--- config.mk ---
export PLATFORM = ihp-sg13g2
export DESIGN_NAME = fetch_ctrl
export DESIGN_NICKNAME = d
export VERILOG_FILES = /design/src/rtl/fetch_ctrl.sv
export SDC_FILE = /design/constraint.sdc
export NUM_CORES = 1
export LEC_CHECK = 0
export ABC_AREA = 1
export BUFFER_PORTS_ARGS = -buffer_cell sg13g2_buf_2
export CORE_MARGIN = 20
export CORE_UTILIZATION = 58
export DETAILED_ROUTE_END_ITERATION = 10
export PLACE_DENSITY = 0.95
export SYNTH_ARGS = -nofsm -noshare
export SYNTH_HDL_FRONTEND = slang
export SYNTH_SLANG_ARGS = --single-unit
--- constraint.sdc ---
create_clock -name clk -period 8.5 [get_ports clk]
set_input_delay 2.125 -clock clk [delete_from_list [all_inputs] [get_ports clk]]
set_output_delay 2.125 -clock clk [all_outputs]
set_load 0.1 [all_outputs]
--- src/rtl/fetch_ctrl.sv ---
// Instruction-fetch sequencer: owns the PC, keeps one imem request in flight and
// hands each fetched word with its PC to decode; redirects squash wrong-path data.
module fetch_ctrl #(
  parameter logic [63:0] RESET_PC = 64'h0000_0000_8000_0000
) (
  input  logic        clk,
  input  logic        rst,
  output logic        imem_req_valid,
  input  logic        imem_req_ready,
  output logic [63:0] imem_req_addr,
  input  logic        imem_resp_valid,
  input  logic [31:0] imem_resp_data,
  output logic        id_valid,
  input  logic        id_ready,
  output logic [31:0] id_inst,
  output logic [63:0] id_pc,
  input  logic        redirect_valid,
  input  logic [63:0] redirect_pc,
  output logic [63:0] fetch_cnt
);

  typedef enum logic [1:0] {IDLE, REQ, WAIT, HOLD} state_t;

  state_t      state_reg, state_next;
  logic [63:0] pc_reg, pc_next;
  logic        drop_reg, drop_next;
  logic [31:0] inst_q_reg, inst_q_next;
  logic [63:0] pc_q_reg, pc_q_next;
  logic [63:0] fetch_cnt_reg, fetch_cnt_next;
  logic [63:0] redirect_target;

  assign redirect_target = {redirect_pc[63:2], 2'b00};

  always_ff @(posedge clk) begin
    if (rst) begin
      state_reg     <= IDLE;
      pc_reg        <= RESET_PC;
      drop_reg      <= 1'b0;
      inst_q_reg    <= 32'd0;
      pc_q_reg      <= 64'd0;
      fetch_cnt_reg <= 64'd0;
    end else begin
      state_reg     <= state_next;
      pc_reg        <= pc_next;
      drop_reg      <= drop_next;
      inst_q_reg    <= inst_q_next;
      pc_q_reg      <= pc_q_next;
      fetch_cnt_reg <= fetch_cnt_next;
    end
  end

  // A redirect always wins; it only decides whether the in-flight response is squashed.
  always_comb begin
    state_next     = state_reg;
    pc_next        = pc_reg;
    drop_next      = drop_reg;
    inst_q_next    = inst_q_reg;
    pc_q_next      = pc_q_reg;
    fetch_cnt_next = fetch_cnt_reg;
    case (state_reg)
      IDLE: begin
        state_next = REQ;
        if (redirect_valid) pc_next = redirect_target;
      end
      REQ: begin
        if (redirect_valid) begin
          pc_next = redirect_target;
          if (imem_req_ready) begin
            state_next = WAIT;
            drop_next  = 1'b1;
          end
        end else if (imem_req_ready) begin
          state_next = WAIT;
          pc_q_next  = pc_reg;
        end
      end
      WAIT: begin
        if (redirect_valid) begin
          pc_next = redirect_target;
          if (imem_resp_valid) begin
            state_next = REQ;
            drop_next  = 1'b0;
          end else begin
            drop_next  = 1'b1;
          end
        end else if (imem_resp_valid) begin
          if (drop_reg) begin
            state_next = REQ;
            drop_next  = 1'b0;
          end else begin
            state_next  = HOLD;
            inst_q_next = imem_resp_data;
          end
        end
      end
      HOLD: begin
        if (redirect_valid) begin
          pc_next    = redirect_target;
          state_next = REQ;
        end else if (id_ready) begin
          pc_next        = pc_q_reg + 64'd4;
          fetch_cnt_next = fetch_cnt_reg + 64'd1;
          state_next     = REQ;
        end
      end
      default: state_next = IDLE;
    endcase
  end

  assign imem_req_valid = (state_reg == REQ);
  assign imem_req_addr  = pc_reg;
  assign id_valid       = (state_reg == HOLD);
  assign id_inst        = inst_q_reg;
  assign id_pc          = pc_q_reg;
  assign fetch_cnt      = fetch_cnt_reg;

endmodule

After elaboration in Yosys (flattened, before gate mapping)
Index checks and enable logic that the tools add are counted.
Widths: inputs -> output; s select.
- input bits: 102
- bits in registers: 227
- multiplexer cells: 18
- eq/ne operators: 9
- reductions and logical operators: 9
- add/subtract/negate cells: 2
- bitwise operators: 2
- operator list (kind ; number):
    $mux 64 ; 3
    $pmux 64 s2 ; 1
    $add 64x1->64 const B ; 1
    $add 64x3->64 const B ; 1
    $mux 2 ; 7
    $reduce_and 3->1 ; 3
    $pmux 2 s4 ; 1
    $reduce_and 4->1 ; 2
    $ne 2x1->1 const B ; 3
    $mux 1 ; 5
    $eq 2x2->1 const B ; 2
    $ne 3x1->1 const B ; 1
    $ne 3x3->1 const B ; 1
    $reduce_or 3->1 ; 1
    $eq 2x1->1 const B ; 1
    $logic_not 2->1 ; 1
    $ne 2x2->1 const B ; 1
    $not 1->1 ; 2
    $pmux 1 s2 ; 1
    $reduce_and 2->1 ; 1
    $reduce_bool 2->1 ; 1

Longest topological paths before layout
Gate-level depths: netlist (run 1).
- depth in word-level cells: 4
- mapped depth: 24
- depth with buffers taken out: 23

Least setup slack after synthesis (run 1)
No wires, ideal clock.
- kind: input -> register
- from: input redirect_valid
- to: register fetch_cnt_reg[61], in the netlist fetch_cnt[61]
- cell stages on the path: 24
- slack: 4.300 ns
- arrival time: 4.076 ns
- required time: 8.376 ns
- cells stage by stage: buf_4 -> nor2_1 -> buf_2 -> nand2_2 -> nor2_2 -> nand2_2 -> nor2_2 -> nand2_2 -> nor2_2 -> and3_2 -> nand2_2 -> nor3_2 -> nand2_2 -> nor2b_2 -> nand2_2 -> nor2_2 -> inv_1 -> nor2_2 -> nand3_1 -> nor2_2 -> nand3_1 -> nor2_1 -> xnor2_1 -> nor2_1
- RTL lines (element ; RTL line ; source):
    from (decl) ; 17 ; input logic redirect_valid,
    to (signal assigned) ; 48 ; fetch_cnt_reg <= fetch_cnt_next;
    to (decl) ; 29 ; logic [63:0] fetch_cnt_reg, fetch_cnt_next;

==> metrics.md, run 1 <==
| Metric | Value |
|---|---|
| Status | `finished clean` |
| HPWL reported at the end of detailed placement | `43.7 mm` |
| Routed Antenna Nets | `0` |
| Leak Pwr | `between 600 and 700 nW` |
| Most frequently used flop master after synthesis | `sg13g2_dfrbpq_1` |
| Final count of pins violating max slew | `0` |
| Number of antenna violations at the first check in global routing | `0` |
| Count of distinct cell types in the synthesized netlist | `32` |
| Top post-synthesis cells by area | `sg13g2_dfrbpq_1 (53%), sg13g2_o21ai_1 (8.8%), sg13g2_a21oi_1 (8.7%), sg13g2_inv_1 (5.3%), sg13g2_nand2_1 (3.7%)` |
| CP max-delay cell | `sg13g2_nor2_1` |
| HP Class | `reg -> reg` |
| Family with the most delay on the worst path | `simple AND/OR/NAND/NOR gates` |
| Routed length per placed instance | `between 20 and 30 um` |
| Total via count after detailed routing | `around 12,000` |
| Maximum resistive drop on vdd | `around 5.0 mV` |
| Metal4 wire length | `between 4 and 5 mm` |
| Register-to-register setup slack | `~5 ns` |
| Number of iterations in the first detailed-routing pass | `5` |
| Average cell area after synthesis | `between 15 and 20 sq um` |
| Via count of the first global-routing pass | `roughly 11,000` |
| Reg clk slew, reported paths | `approximately 0.02 ns` |
| Crit path max fanout | `6` |
| Worst hold margin | `roughly 0.28 ns` |
| Fin nets | `between 2,000 and 2,500` |
| Syn-to-layout area delta | `30.7%` |
| Total power divided by cell area | `between 100 and 150 nW/um^2` |
| Global placer's final weighted congestion | `approximately 0.57` |
| Reg2reg end | `imem_req_addr[53]` |
| Critical Path End Type | `register` |
| Clock buffers created by TritonCTS | `38` |
| Most frequent cells after synthesis | `sg13g2_dfrbpq_1 (227), sg13g2_inv_1 (205), sg13g2_o21ai_1 (202)` |
| Post-route setup TNS | `0 ns` |
| Largest area contributor in the synthesized netlist | `sg13g2_dfrbpq_1` |
| Number of I/O port buffers | `between 300 and 400` |
| Area of all placed cells without fillers | `27,400 sq um` |
| Metal2 layer wirelength in the final routing | `29.5 mm` |
| Unrepaired setup endpoints after global routing | `no` |
| Setup crit end | `fetch_cnt[61]` |
| Cell area after placement | `25,600 sq um` |
| Standard cell core area | `about 35,000 sq um` |
| Setup Buffers After CTS | `0` |
| Register bit count reported by yosys | `227` |
| Final critical-path setup slack | `3.98 ns` |
| Dominant cell by count in the synthesized netlist | `sg13g2_dfrbpq_1` |
| Setup-failing EPs final | `0` |
| CP Cell Sequence | `buf_2 > nor2_1 > nand2_2 > nor2_2 > nand2_2 > nor2_2 > nand2_2 > nor2_2 > and3_2 > nand2_2 > nor3_2 > nand2_2 > nor2b_2 > nand2_2 > nor2_2 > inv_1 > nor2_2 > nand3_1 > nor2_2 > nand3_1 > nor2_1 > xnor2_1 > nor2_1` |
| Fraction of post-synthesis cell area in the top cell type by area | `53.1%` |
| Metal3 Wirelength | `roughly 23 mm` |
| Pins over their fanout limit | `0` |
| Ports | `328` |
| Number of cells on the critical path | `23` |
| Period utilisation layout | `a little over half` |
| Count of filler cells inserted in the layout | `~1,400` |
| Die width | `230 um` |
| Drt total wl | `around 56 mm` |
| Worst Reg2Reg Path Length in Cells | `15` |
| Sequential area share after synthesis | `between 50% and 60%` |
| Violation count after the first detailed-route iteration | `about 970` |
| Number of levels in the clock H-tree | `3` |
| Antenna cells | `0` |
| Resized Gates After CTS | `0` |
| Maximum number of pins on one net before global-route repair | `9` |
| CTS sink cnt | `around 230` |
| CTS root buf | `sg13g2_buf_8` |
| Worst-skew pair later-pin latency | `between 0.2 and 0.3 ns` |
| Wire length of the first global-routing pass | `just over 80 mm` |
| Vias/cell | `~6` |
| Buffers from clock root to sink, at most | `3` |
| WP data required | `8.66 ns` |
| Worst Setup Slack post-DPL | `about 3.7 ns` |
| Fraction of layout cells with a size suffix above 1 | `19.7%` |
| Headroom to the max-slew limit | `79.8%` |
| Vert. Die Dim | `230 um` |
| Count of buffering cells on the critical path with inverters included | `2` |
| CP startpoint kind | `primary input` |
| Post-synthesis instance area | `around 21,000 sq um` |
| Timing-limited maximum frequency | `roughly 0.22 GHz` |
| Total global routing track utilization | `a little over an eighth` |
| Number of hold violations in the final report | `0` |
| Taps Inserted | `0` |
| Minimum clock period after layout | `between 4 and 5 ns` |
| Die ar. | `52,900 sq um` |
| Critical Setup Path Class | `in -> reg` |
| Critical path data arrival time | `about 4.7 ns` |
| Cts hold-fix bufs | `0` |
| Synth Warn # | `1` |
| Overflow left after global routing | `0` |
| Post-Route Skew | `between 0.007 and 0.008 ns` |
| Setup crit start | `redirect_valid` |
| Cell row count | `between 40 and 50` |
| Initial core utilization | `59.6%` |
| Mapped Cells | `1,385` |
| CTS tree | `done` |
| Pin slew with the least headroom to its limit | `just over 0.5 ns` |
| Delay of the slowest cell on the worst path | `0.30 ns` |
| Post-detailed-route DRC marker count | `0` |
| Max-cap violation count | `0` |
| RR Startpoint | `id_pc[2]` |
-- power by group --
part	total (mW)	switching (mW)	internal, mW
combinational	0.434	0.347	0.0873
sequential	1.56	0.0351	1.53
clock	0.972	0.331	0.641
-- per-stage QoR --
step	util, %	cells	total power [mW]
finish	77.9	2001	2.97
global route	77.9	2001	3.04
CTS	77.9	2001	2.97
detailed placement	73.0	1959	2.00
global placement	73.0	1959	1.99
floorplan	-	1611	1.88
-- final cells by class --
class,count,area [sq um],area share [%]
inverter,206,1120,4.11
tie,227,1650,6.02
sequential,227,11100,40.7
timing repair buffer,424,3670,13.4
clock buffer,42,1710,6.25
multi-input combinational,875,8080,29.6
-- per-layer routing --
metal   part of all wire [%]  global-route usage, %
Metal5                0.0089                      0
Metal4                   7.3                  0.835
Metal3                    40                   19.1
Metal2                    52                   36.6
-- worst min-delay path by stage --
stage | start | endpoint | depth (start not counted)
3_3_place_gp | id_inst[20] | id_inst[20] | 2
4_1_cts | id_inst[27] | id_inst[27] | 2
6_report | id_inst[20] | id_inst[20] | 2
3_5_place_dp | id_inst[27] | id_inst[27] | 2
5_1_grt | id_inst[11] | id_inst[11] | 2
2_1_floorplan | drop_reg | drop_reg | 2
-- cell usage in the layout, fill, tap and decap left out --
master           synthesis  final
sg13g2_nand4_1          15     15
sg13g2_a21oi_1         200    200
sg13g2_and4_1            2      2
sg13g2_nor3_2            6      6
sg13g2_and3_2            1      1
sg13g2_and2_1            5      5
sg13g2_nor4_1           15     15
sg13g2_inv_2             1      1
sg13g2_nand2_1         107    107
sg13g2_buf_16            0     33
sg13g2_a221oi_1         10     10
sg13g2_tiehi             1    227
sg13g2_buf_8             1      9
sg13g2_dfrbpq_1        227    227
sg13g2_a22oi_1          10     10
sg13g2_nor2_2            9      9
sg13g2_nor2b_2           2      2
sg13g2_inv_1           205    205
sg13g2_nand3b_1          9      9
sg13g2_nor2b_1          14     14
sg13g2_o21ai_1         202    202
sg13g2_nand2_2           9      9
sg13g2_xor2_1            7      7
sg13g2_a21o_1           15     15
sg13g2_nand3_1          22     22
sg13g2_nor2_1          107    107
sg13g2_buf_1            71     99
sg13g2_nand2b_1          8      8
sg13g2_nor3_1           65     65
sg13g2_xnor2_1          32     32
sg13g2_and3_1            3      3
sg13g2_buf_2             1    325
-- kinds of logic (layout without fill, tap and decap cells) --
family	count (synthesis)	in the layout	share of synthesized area, %
AOI/OAI and AO/OA	437	437	19.5
other	1	227	0.0347
and+or+nand+nor	399	399	16.4
xor gates and xnor gates	39	39	2.71
buffers and inverters	282	672	8.19
DFF	227	227	53.1
-- worst register-to-register path: cells and delay by family (launching register included) --
kind                   cells  stage delay [ns]
AOI/OAI and AO/OA          2             0.22
buffers and inverters      1             0.21
DFF                        1             0.23
and+or+nand+nor           12             2.70
No activity file was read; power rests on OpenSTA's default activity.
==> run 2, diff against run 1 <==
==> config.mk (replaced) <==
export PLATFORM = ihp-sg13g2
export DESIGN_NAME = fetch_ctrl
export DESIGN_NICKNAME = d
export VERILOG_FILES = /design/src/rtl/fetch_ctrl.sv
export SDC_FILE = /design/constraint.sdc
export NUM_CORES = 1
export LEC_CHECK = 0
export ABC_AREA = 0
export BUFFER_PORTS_ARGS = -buffer_cell sg13g2_buf_2
export CORE_MARGIN = 20
export CORE_UTILIZATION = 55
export DETAILED_ROUTE_END_ITERATION = 10
export PLACE_DENSITY = 0.91
export SYNTH_ARGS = -nofsm -noshare
export SYNTH_HDL_FRONTEND = slang
export SYNTH_SLANG_ARGS = --single-unit
==> constraint.sdc (replaced) <==
create_clock -name clk -period 4.4 [get_ports clk]
set_input_delay 1.1 -clock clk [delete_from_list [all_inputs] [get_ports clk]]
set_output_delay 1.1 -clock clk [all_outputs]
set_load 0.1 [all_outputs]
==> run 2 against run 1 <==
  * Critical path depth decreased by 13
  * Wire length increased by 5.3%
  * Power increased by 74%
  * Final area increased by 7.2%
  * Sequential cell count unchanged
  * Combinational power decreased by 4.8%
  * Synthesized cell count increased by 8.3%
  * Final cell count increased by 4.4%
  * Clock skew about the same
  * Critical path type unchanged
  * Largest cell class unchanged
  * Largest power group unchanged
==> metrics.md, run 2 <==
| Metric | Value |
|---|---|
| Status | `finished clean (unchanged)` |
| Period utilisation layout | `59.0%` |
| Setup Buffers After CTS | `0 (unchanged)` |
| Post-detailed-route DRC marker count | `0 (unchanged)` |
| Maximum number of pins on one net before global-route repair | `9 (unchanged)` |
| Post-Route Skew | `0.00773 ns (was 0.00747 ns)` |
| Fraction of the mapped netlist area in simple logic gates | `29.0% (was 16.4%)` |
| Synthesized-area fraction occupied by xor and xnor cells | `2.56% (was 2.71%)` |
| Pins over their fanout limit | `0 (unchanged)` |
| Clock buffers created by TritonCTS | `38 (unchanged)` |
| Area fraction in compound gates after synthesis | `10.6% (was 19.5%)` |
| Number of standard cells in the layout, taps in and fillers out | `2,089 (was 2,001)` |
| Number of placed instances with taps included | `2,047 (was 1,959)` |
| Setup-failing EPs final | `0 (unchanged)` |
| Total global routing track utilization | `12.5% (was 13.6%)` |
| CTS sink cnt | `227 (unchanged)` |
| Fraction of layout cells with a size suffix above 1 | `18.2% (was 19.7%)` |
| Global placer's final weighted congestion | `0.612 (was 0.566)` |
| Reg2reg end | `imem_req_addr[61] (was imem_req_addr[53])` |
| Unrepaired setup endpoints after global routing | `no (unchanged)` |
| Cell row count | `53 (was 49)` |
| Mapped Cells | `1,500 (was 1,385)` |
| Drt total wl | `59.2 mm (was 56.2 mm)` |
| Leak Pwr | `912 nW (was 679 nW)` |
| Register-to-register setup slack | `2.19 ns (was 5.00 ns)` |
| Top library cells by usage in the layout, fill and taps aside | `sg13g2_buf_2 (325), sg13g2_nand2_1 (268), sg13g2_dfrbpq_1 (227), sg13g2_tiehi (227), sg13g2_buf_1 (138) (was sg13g2_buf_2 (325), sg13g2_dfrbpq_1 (227), sg13g2_tiehi (227))` |
| Multiplexer area fraction after synthesis | `3.67% (was 0%)` |
| Sequential area share after synthesis | `47.8% (was 53.1%)` |
| Fraction of post-synthesis cell area in the top cell type by area | `47.8% (was 53.1%)` |
| Total via count after detailed routing | `12,700 (was 12,000)` |
| Maximum resistive drop on vdd | `4.57 mV (was 5.00 mV)` |
| RR Startpoint | `id_pc[10] (was id_pc[2])` |
| Vert. Die Dim | `246 um (was 230 um)` |
| CTS tree | `done (unchanged)` |
| Worst hold margin | `0.296 ns (was 0.283 ns)` |
| Overflow left after global routing | `0 (unchanged)` |
| Most common cell after layout, fill and taps aside | `sg13g2_buf_2 (unchanged)` |
| Final critical-path setup slack | `1.80 ns (was 3.98 ns)` |
| Cts hold-fix bufs | `0 (unchanged)` |
| Number of hold violations in the final report | `0 (unchanged)` |
| Crit path max fanout | `8 (was 6)` |
| Minimum clock period after layout | `approximately 2.6 ns` |
| Number of I/O port buffers | `325 (unchanged)` |
| Syn-to-layout area delta | `26.0% (was 30.7%)` |
| Die ar. | `60,300 sq um (was 52,900 sq um)` |
| Fin nets | `2,189 (was 2,101)` |
| Number of iterations in the first detailed-routing pass | `5 (unchanged)` |
| Via count of the first global-routing pass | `12,200 (was 11,300)` |
| Top post-synthesis cells by area | `sg13g2_dfrbpq_1 (48%), sg13g2_nand2_1 (8.4%), sg13g2_a21oi_1 (5.3%), sg13g2_mux2_1 (3.7%), sg13g2_buf_1 (3.3%) (was sg13g2_dfrbpq_1 (53%), sg13g2_o21ai_1 (8.8%), sg13g2_a21oi_1 (8.7%), sg13g2_inv_1 (5.3%), sg13g2_nand2_1 (3.7%))` |
| Setup crit start | `rst (was redirect_valid)` |
| Count of distinct cell types in the synthesized netlist | `32 (unchanged)` |
| Final count of pins violating max slew | `0 (unchanged)` |
| Area of all placed cells without fillers | `29,300 sq um (was 27,400 sq um)` |
| Register bit count reported by yosys | `227 (unchanged)` |
| Antenna cells | `0 (unchanged)` |
| CP startpoint kind | `primary input (unchanged)` |
| Critical Path End Type | `register (unchanged)` |
| Initial core utilization | `56.5% (was 59.6%)` |
| Combinational family with the most area after synthesis | `simple AND/OR/NAND/NOR gates (was compound AO/OA/AOI/OAI gates)` |
| Post-route setup TNS | `0 ns (unchanged)` |
| Wire length of the first global-routing pass | `89.4 mm (was 82.6 mm)` |
| Routed length per placed instance | `28.3 um (was 28.1 um)` |
| Most frequently used flop master after synthesis | `sg13g2_dfrbpq_1 (unchanged)` |
| HPWL reported at the end of detailed placement | `46.8 mm (was 43.7 mm)` |
| Max-cap violation count | `0 (unchanged)` |
| Taps Inserted | `0 (unchanged)` |
| HP Class | `reg -> reg (unchanged)` |
| Reg clk slew, reported paths | `0.03 ns (was 0.02 ns)` |
| Standard cell core area | `41,200 sq um (was 35,100 sq um)` |
| Ports | `328 (unchanged)` |
| CTS root buf | `sg13g2_buf_8 (unchanged)` |
| Worst Reg2Reg Path Length in Cells | `7 (was 15)` |
| Count of filler cells inserted in the layout | `1,904 (was 1,421)` |
| Synth Warn # | `1 (unchanged)` |
| Routed Antenna Nets | `0 (unchanged)` |
| Most frequent cells after synthesis | `sg13g2_nand2_1 (268), sg13g2_dfrbpq_1 (227), sg13g2_a21oi_1 (136) (was sg13g2_dfrbpq_1 (227), sg13g2_inv_1 (205), sg13g2_o21ai_1 (202))` |
| Pin slew with the least headroom to its limit | `0.555 ns (was 0.508 ns)` |
| Worst-skew pair later-pin latency | `0.29 ns (about the same)` |
| Post-synthesis instance area | `23,300 sq um (was 20,900 sq um)` |
| Setup crit end | `fetch_cnt[29] (was fetch_cnt[61])` |
| Timing-limited maximum frequency | `~0.39 GHz` |
| Vias/cell | `6.10 (was 5.99)` |
| Dominant cell by count in the synthesized netlist | `sg13g2_nand2_1 (was sg13g2_dfrbpq_1)` |
| Number of antenna violations at the first check in global routing | `0 (unchanged)` |
| Cell area after placement | `27,600 sq um (was 25,600 sq um)` |
| Buffers from clock root to sink, at most | `3 (unchanged)` |
| Total power divided by cell area | `176 nW/um^2 (was 109 nW/um^2)` |
| Average cell area after synthesis | `15.5 sq um (was 15.1 sq um)` |
| Largest area contributor in the synthesized netlist | `sg13g2_dfrbpq_1 (unchanged)` |
| Worst Setup Slack post-DPL | `1.49 ns (was 3.72 ns)` |
| Resized Gates After CTS | `0 (unchanged)` |
| WP data required | `4.57 ns (was 8.66 ns)` |
| Violation count after the first detailed-route iteration | `1,190 (was 972)` |
| Critical path data arrival time | `2.77 ns (was 4.68 ns)` |
| Number of levels in the clock H-tree | `3 (unchanged)` |
| Headroom to the max-slew limit | `77.9% (was 79.8%)` |
| Critical Setup Path Class | `in -> reg (unchanged)` |
| Die width | `246 um (was 230 um)` |
-- run 2: how the worst min path moves through the flow --
stage                      startpoint     endpoint  slack (ns)  cells past startpoint
after floorplan              drop_reg     drop_reg        0.35                      2
after global placement    id_inst[23]  id_inst[23]        0.29                      2
after detailed placement  id_inst[12]  id_inst[12]        0.29                      2
after CTS                 id_inst[12]  id_inst[12]        0.30                      2
after global routing      id_inst[11]  id_inst[11]        0.31                      2
final                     id_inst[12]  id_inst[12]        0.30                      2
-- run 2: worst max-delay path, stage by stage --
cell,delay [ns]
sg13g2_buf_2,0.10
sg13g2_buf_1,0.17
sg13g2_buf_1,0.22
sg13g2_buf_1,0.23
sg13g2_buf_1,0.21
sg13g2_buf_1,0.19
sg13g2_buf_1,0.18
sg13g2_buf_1,0.18
sg13g2_nor2_1,0.07
sg13g2_mux2_1,0.12
-- run 2: power by group --
group / switching [mW] / internal [mW]
clock network: 0.635 / 1.24
logic: 0.313 / 0.0996
registers: 0.0299 / 2.85
-- run 2: metrics by stage --
stage | total power, mW | util [%]
2_1_floorplan | 3.19 | -
3_3_place_gp | 3.30 | 67.1
3_5_place_dp | 3.31 | 67.1
4_1_cts | 5.18 | 71.2
5_1_grt | 5.28 | 71.2
6_report | 5.17 | 71.2
-- run 2: routing by layer --
metal | routed length [um] | GRT usage, % | vias up
Metal1 | - | - | 6286
Metal2 | 30600 | 33.1 | 5778
Metal3 | 24200 | 18.0 | 649
Metal4 | 4000 | 0.489 | 20
Metal5 | 332 | 0.194 | -
-- run 2: kinds of logic after synthesis --
group	after synthesis
mux	47
compound gates	254
other cells	1
xor+xnor	41
flops	227
simple gates	748
buf+inv	182
-- run 2: final cells by class --
type | instances | area [sq um] | area share (%)
Inverter | 39 | 212 | 0.724
Timing Repair Buffer | 464 | 3960 | 13.5
Sequential cell | 227 | 11100 | 37.9
Multi-Input combinational cell | 1090 | 10700 | 36.4
Tie cell | 227 | 1650 | 5.62
Clock buffer | 42 | 1710 | 5.83
==> run 3, diff against run 2 <==
==> constraint.sdc (replaced) <==
create_clock -name clk -period 2.6 [get_ports clk]
set_input_delay 0.65 -clock clk [delete_from_list [all_inputs] [get_ports clk]]
set_output_delay 0.65 -clock clk [all_outputs]
set_load 0.1 [all_outputs]
==> run 3 against run 2 <==
  * Global-route usage increased by 0.12 points
  * Utilization increased by 0.22 points
  * Clock skew increased by 0.0011 ns
  * Setup slack got worse by 1.2 ns
  * Final cell count increased by 0.43%
  * Clock power increased by 69%
  * Critical path depth decreased by 4
  * Largest power group unchanged
  * Worst hold slack about the same
  * Critical endpoint is now fetch_cnt[40]
  * Via count increased by 2.4%
  * Combinational power increased by 70%
  * Clock-buffer cell count unchanged
  * Critical path type is now reg -> reg
  * Non-clock buffer count increased by 9
==> metrics.md, run 3 (synthesis results as in run 2) <==
| Metric | Value |
|---|---|
| Number of hold violations in the final report | `0 (unchanged)` |
| Fraction of layout cells with a size suffix above 1 | `18.4% (was 18.2%)` |
| Internal power component | `7.09 mW (was 4.19 mW)` |
| Vias/cell | `6.21 (was 6.10)` |
| Power share of the sequential group | `55.8% (about the same)` |
| Post-Route Skew | `0.00884 ns (was 0.00773 ns)` |
| Register-to-register setup slack | `0.56 ns (was 2.19 ns)` |
| CTS sink cnt | `227 (unchanged)` |
| Ports | `328 (unchanged)` |
| Clock power frac | `36.1% (was 36.2%)` |
| Reg clk slew, reported paths | `0.03 ns (about the same)` |
| Cell row count | `53 (unchanged)` |
| Fin nets | `2,198 (was 2,189)` |
| Logic pwr share | `8.0% (about the same)` |
| Critical path data arrival time | `2.21 ns (was 2.77 ns)` |
| Unrepaired setup endpoints after global routing | `no (unchanged)` |
| Total power divided by cell area | `297 nW/um^2 (was 176 nW/um^2)` |
| Area taken by multi-input logic gates | `10,700 sq um (unchanged)` |
| Vert. Die Dim | `246 um (unchanged)` |
| Violation count after the first detailed-route iteration | `1,182 (was 1,190)` |
| Top library cells by usage in the layout, fill and taps aside | `sg13g2_buf_2 (331), sg13g2_nand2_1 (268), sg13g2_dfrbpq_1 (227), sg13g2_tiehi (227), sg13g2_buf_1 (140) (was sg13g2_buf_2 (325), sg13g2_nand2_1 (268), sg13g2_dfrbpq_1 (227), sg13g2_tiehi (227), sg13g2_buf_1 (138))` |
| Critical Path End Type | `register (unchanged)` |
| Leak Pwr | `910 nW (was 912 nW)` |
| Clock buffers created by TritonCTS | `38 (unchanged)` |
| Net switching power | `1.65 mW (was 979 uW)` |
| Overflow left after global routing | `0 (unchanged)` |
| CP Cell Sequence | `nand4_1 > nor4_2 > nand4_1 > buf_1 > nor4_1 > mux2_1 (was buf_2 > buf_1 > buf_1 > buf_1 > buf_1 > buf_1 > buf_1 > buf_1 > nor2_1 > mux2_1)` |
| Maximum number of pins on one net before global-route repair | `9 (unchanged)` |
| Initial core utilization | `56.5% (unchanged)` |
| Minimum clock period after layout | `approximately 2 ns` |
| Setup-failing EPs final | `0 (unchanged)` |
| Pin slew with the least headroom to its limit | `0.456 ns (was 0.555 ns)` |
| CP startpoint kind | `register (was primary input)` |
| Family with the most delay on the worst path | `simple AND/OR/NAND/NOR gates (was buffers and inverters)` |
| Die width | `246 um (unchanged)` |
| Status | `finished clean (unchanged)` |
| Most common cell after layout, fill and taps aside | `sg13g2_buf_2 (unchanged)` |
| Timing-limited maximum frequency | `between 0.4 and 0.5 GHz` |
| Worst Setup Slack post-DPL | `0.354 ns (was 1.49 ns)` |
| Die ar. | `60,300 sq um (unchanged)` |
| Cell occurring most often along the worst timing path | `sg13g2_nand4_1 (was sg13g2_buf_1)` |
| Maximum resistive drop on vdd | `5.21 mV (was 4.57 mV)` |
| Period utilisation layout | `78.5%` |
| Resized Gates After CTS | `0 (unchanged)` |
| Cts hold-fix bufs | `0 (unchanged)` |
| Antenna cells | `0 (unchanged)` |
| HP Class | `reg -> reg (unchanged)` |
| Count of filler cells inserted in the layout | `1,908 (was 1,904)` |
| Number of levels in the clock H-tree | `3 (unchanged)` |
| Via count of the first global-routing pass | `12,200 (about the same)` |
| Sw Share | `18.8% (was 18.9%)` |
| Crit path max fanout | `8 (unchanged)` |
| Number of iterations in the first detailed-routing pass | `5 (unchanged)` |
| Headroom to the max-slew limit | `81.8% (was 77.9%)` |
| WP data required | `2.77 ns (was 4.57 ns)` |
| CTS root buf | `sg13g2_buf_8 (unchanged)` |
| Routed Antenna Nets | `0 (unchanged)` |
| Final critical-path setup slack | `0.560 ns (was 1.80 ns)` |
| Total via count after detailed routing | `13,000 (was 12,700)` |
| Standard cell core area | `41,200 sq um (unchanged)` |
| Final count of pins violating max slew | `0 (unchanged)` |
| Post-detailed-route DRC marker count | `0 (unchanged)` |
| CP max-delay cell | `sg13g2_nand4_1 (was sg13g2_buf_1)` |
| Total global routing track utilization | `12.7% (was 12.5%)` |
| Number of antenna violations at the first check in global routing | `0 (unchanged)` |
| Taps Inserted | `0 (unchanged)` |
| Pins over their fanout limit | `0 (unchanged)` |
| Post-route setup TNS | `0 ns (unchanged)` |
| Max-cap violation count | `0 (unchanged)` |
| Drt total wl | `60.0 mm (was 59.2 mm)` |
| Delay of the slowest cell on the worst path | `0.44 ns (was 0.23 ns)` |
| Routed length per placed instance | `28.6 um (was 28.3 um)` |
| CTS tree | `done (unchanged)` |
| Area of all sequential standard cells | `11,100 sq um (unchanged)` |
| Syn-to-layout area delta | `26.4% (was 26.0%)` |
| Setup Buffers After CTS | `0 (unchanged)` |
| Global placer's final weighted congestion | `0.614 (was 0.612)` |
| Number of I/O port buffers | `325 (unchanged)` |
| Count of buffering cells on the critical path with inverters included | `1 (was 8)` |
| Critical Setup Path Class | `reg -> reg (was in -> reg)` |
| Fraction of the core area covered by cells at the end of the flow | `71.5% (was 71.2%)` |
| HPWL reported at the end of detailed placement | `47.7 mm (was 46.8 mm)` |
| Buffers from clock root to sink, at most | `3 (unchanged)` |
| Wire length of the first global-routing pass | `89.7 mm (was 89.4 mm)` |
| Worst-skew pair later-pin latency | `0.30 ns (was 0.29 ns)` |
[run 3: cell types whose count changed in the layout (fill, tap and decap cells not counted), sizes merged]
cell / previous run / this run
buf: 506 / 515
[run 3: power by group through the flow]
stage | clock, mW | sequential [mW] | combinational [mW]
floorplan | 0 | 5.17 | 0.230
global placement | 0 | 4.91 | 0.677
detailed placement | 0 | 4.92 | 0.690
CTS | 3.17 | 4.88 | 0.694
global route | 3.29 | 4.89 | 0.747
finish | 3.16 | 4.88 | 0.703
[run 3: worst register-to-register path, stage delays in order (launching register included)]
cell and delay [ns]:
sg13g2_dfrbpq_1 0.24, sg13g2_nand4_1 0.25, sg13g2_nor4_2 0.26, sg13g2_nand4_1 0.44, sg13g2_buf_1 0.24, sg13g2_nor4_1 0.26, sg13g2_mux2_1 0.23
[run 3: per-layer routing]
metal	vias up	routed length (um)	track usage, %
Metal5	-	112	0
Metal4	18	4350	0.964
Metal1	6315	-	-
Metal2	6024	31300	33.7
Metal3	677	24200	17.8
[run 3: path summary, 6_finish.rpt]
path | end | from | depth (start not counted)
setup / recovery | fetch_cnt[40] | fetch_cnt[13] | 6
hold / removal | id_inst[9] | id_inst[9] | 2
setup reg to reg | fetch_cnt[40] | fetch_cnt[13] | 6
hold reg to reg | id_inst[9] | id_inst[9] | 2
[run 3: final cells by class]
type / instances / area share, %
timing repair buffer: 473 / 13.8
multi-input combinational: 1090 / 36.3
sequential: 227 / 37.8
inverter: 39 / 0.722
clock buffer: 42 / 5.81
tie: 227 / 5.60
[run 3: stage by stage]
step                      instances  instance area (sq um)  power (mW)  hold WS (ns)
final                          2098                  29400        8.74         0.295
after global routing           2098                  29400        8.92         0.313
after CTS                      2098                  29400        8.74         0.296
after detailed placement       2056                  27700        5.61         0.289
after global placement         2056                  27700        5.59         0.286
after floorplan                1726                  24900        5.40         0.353
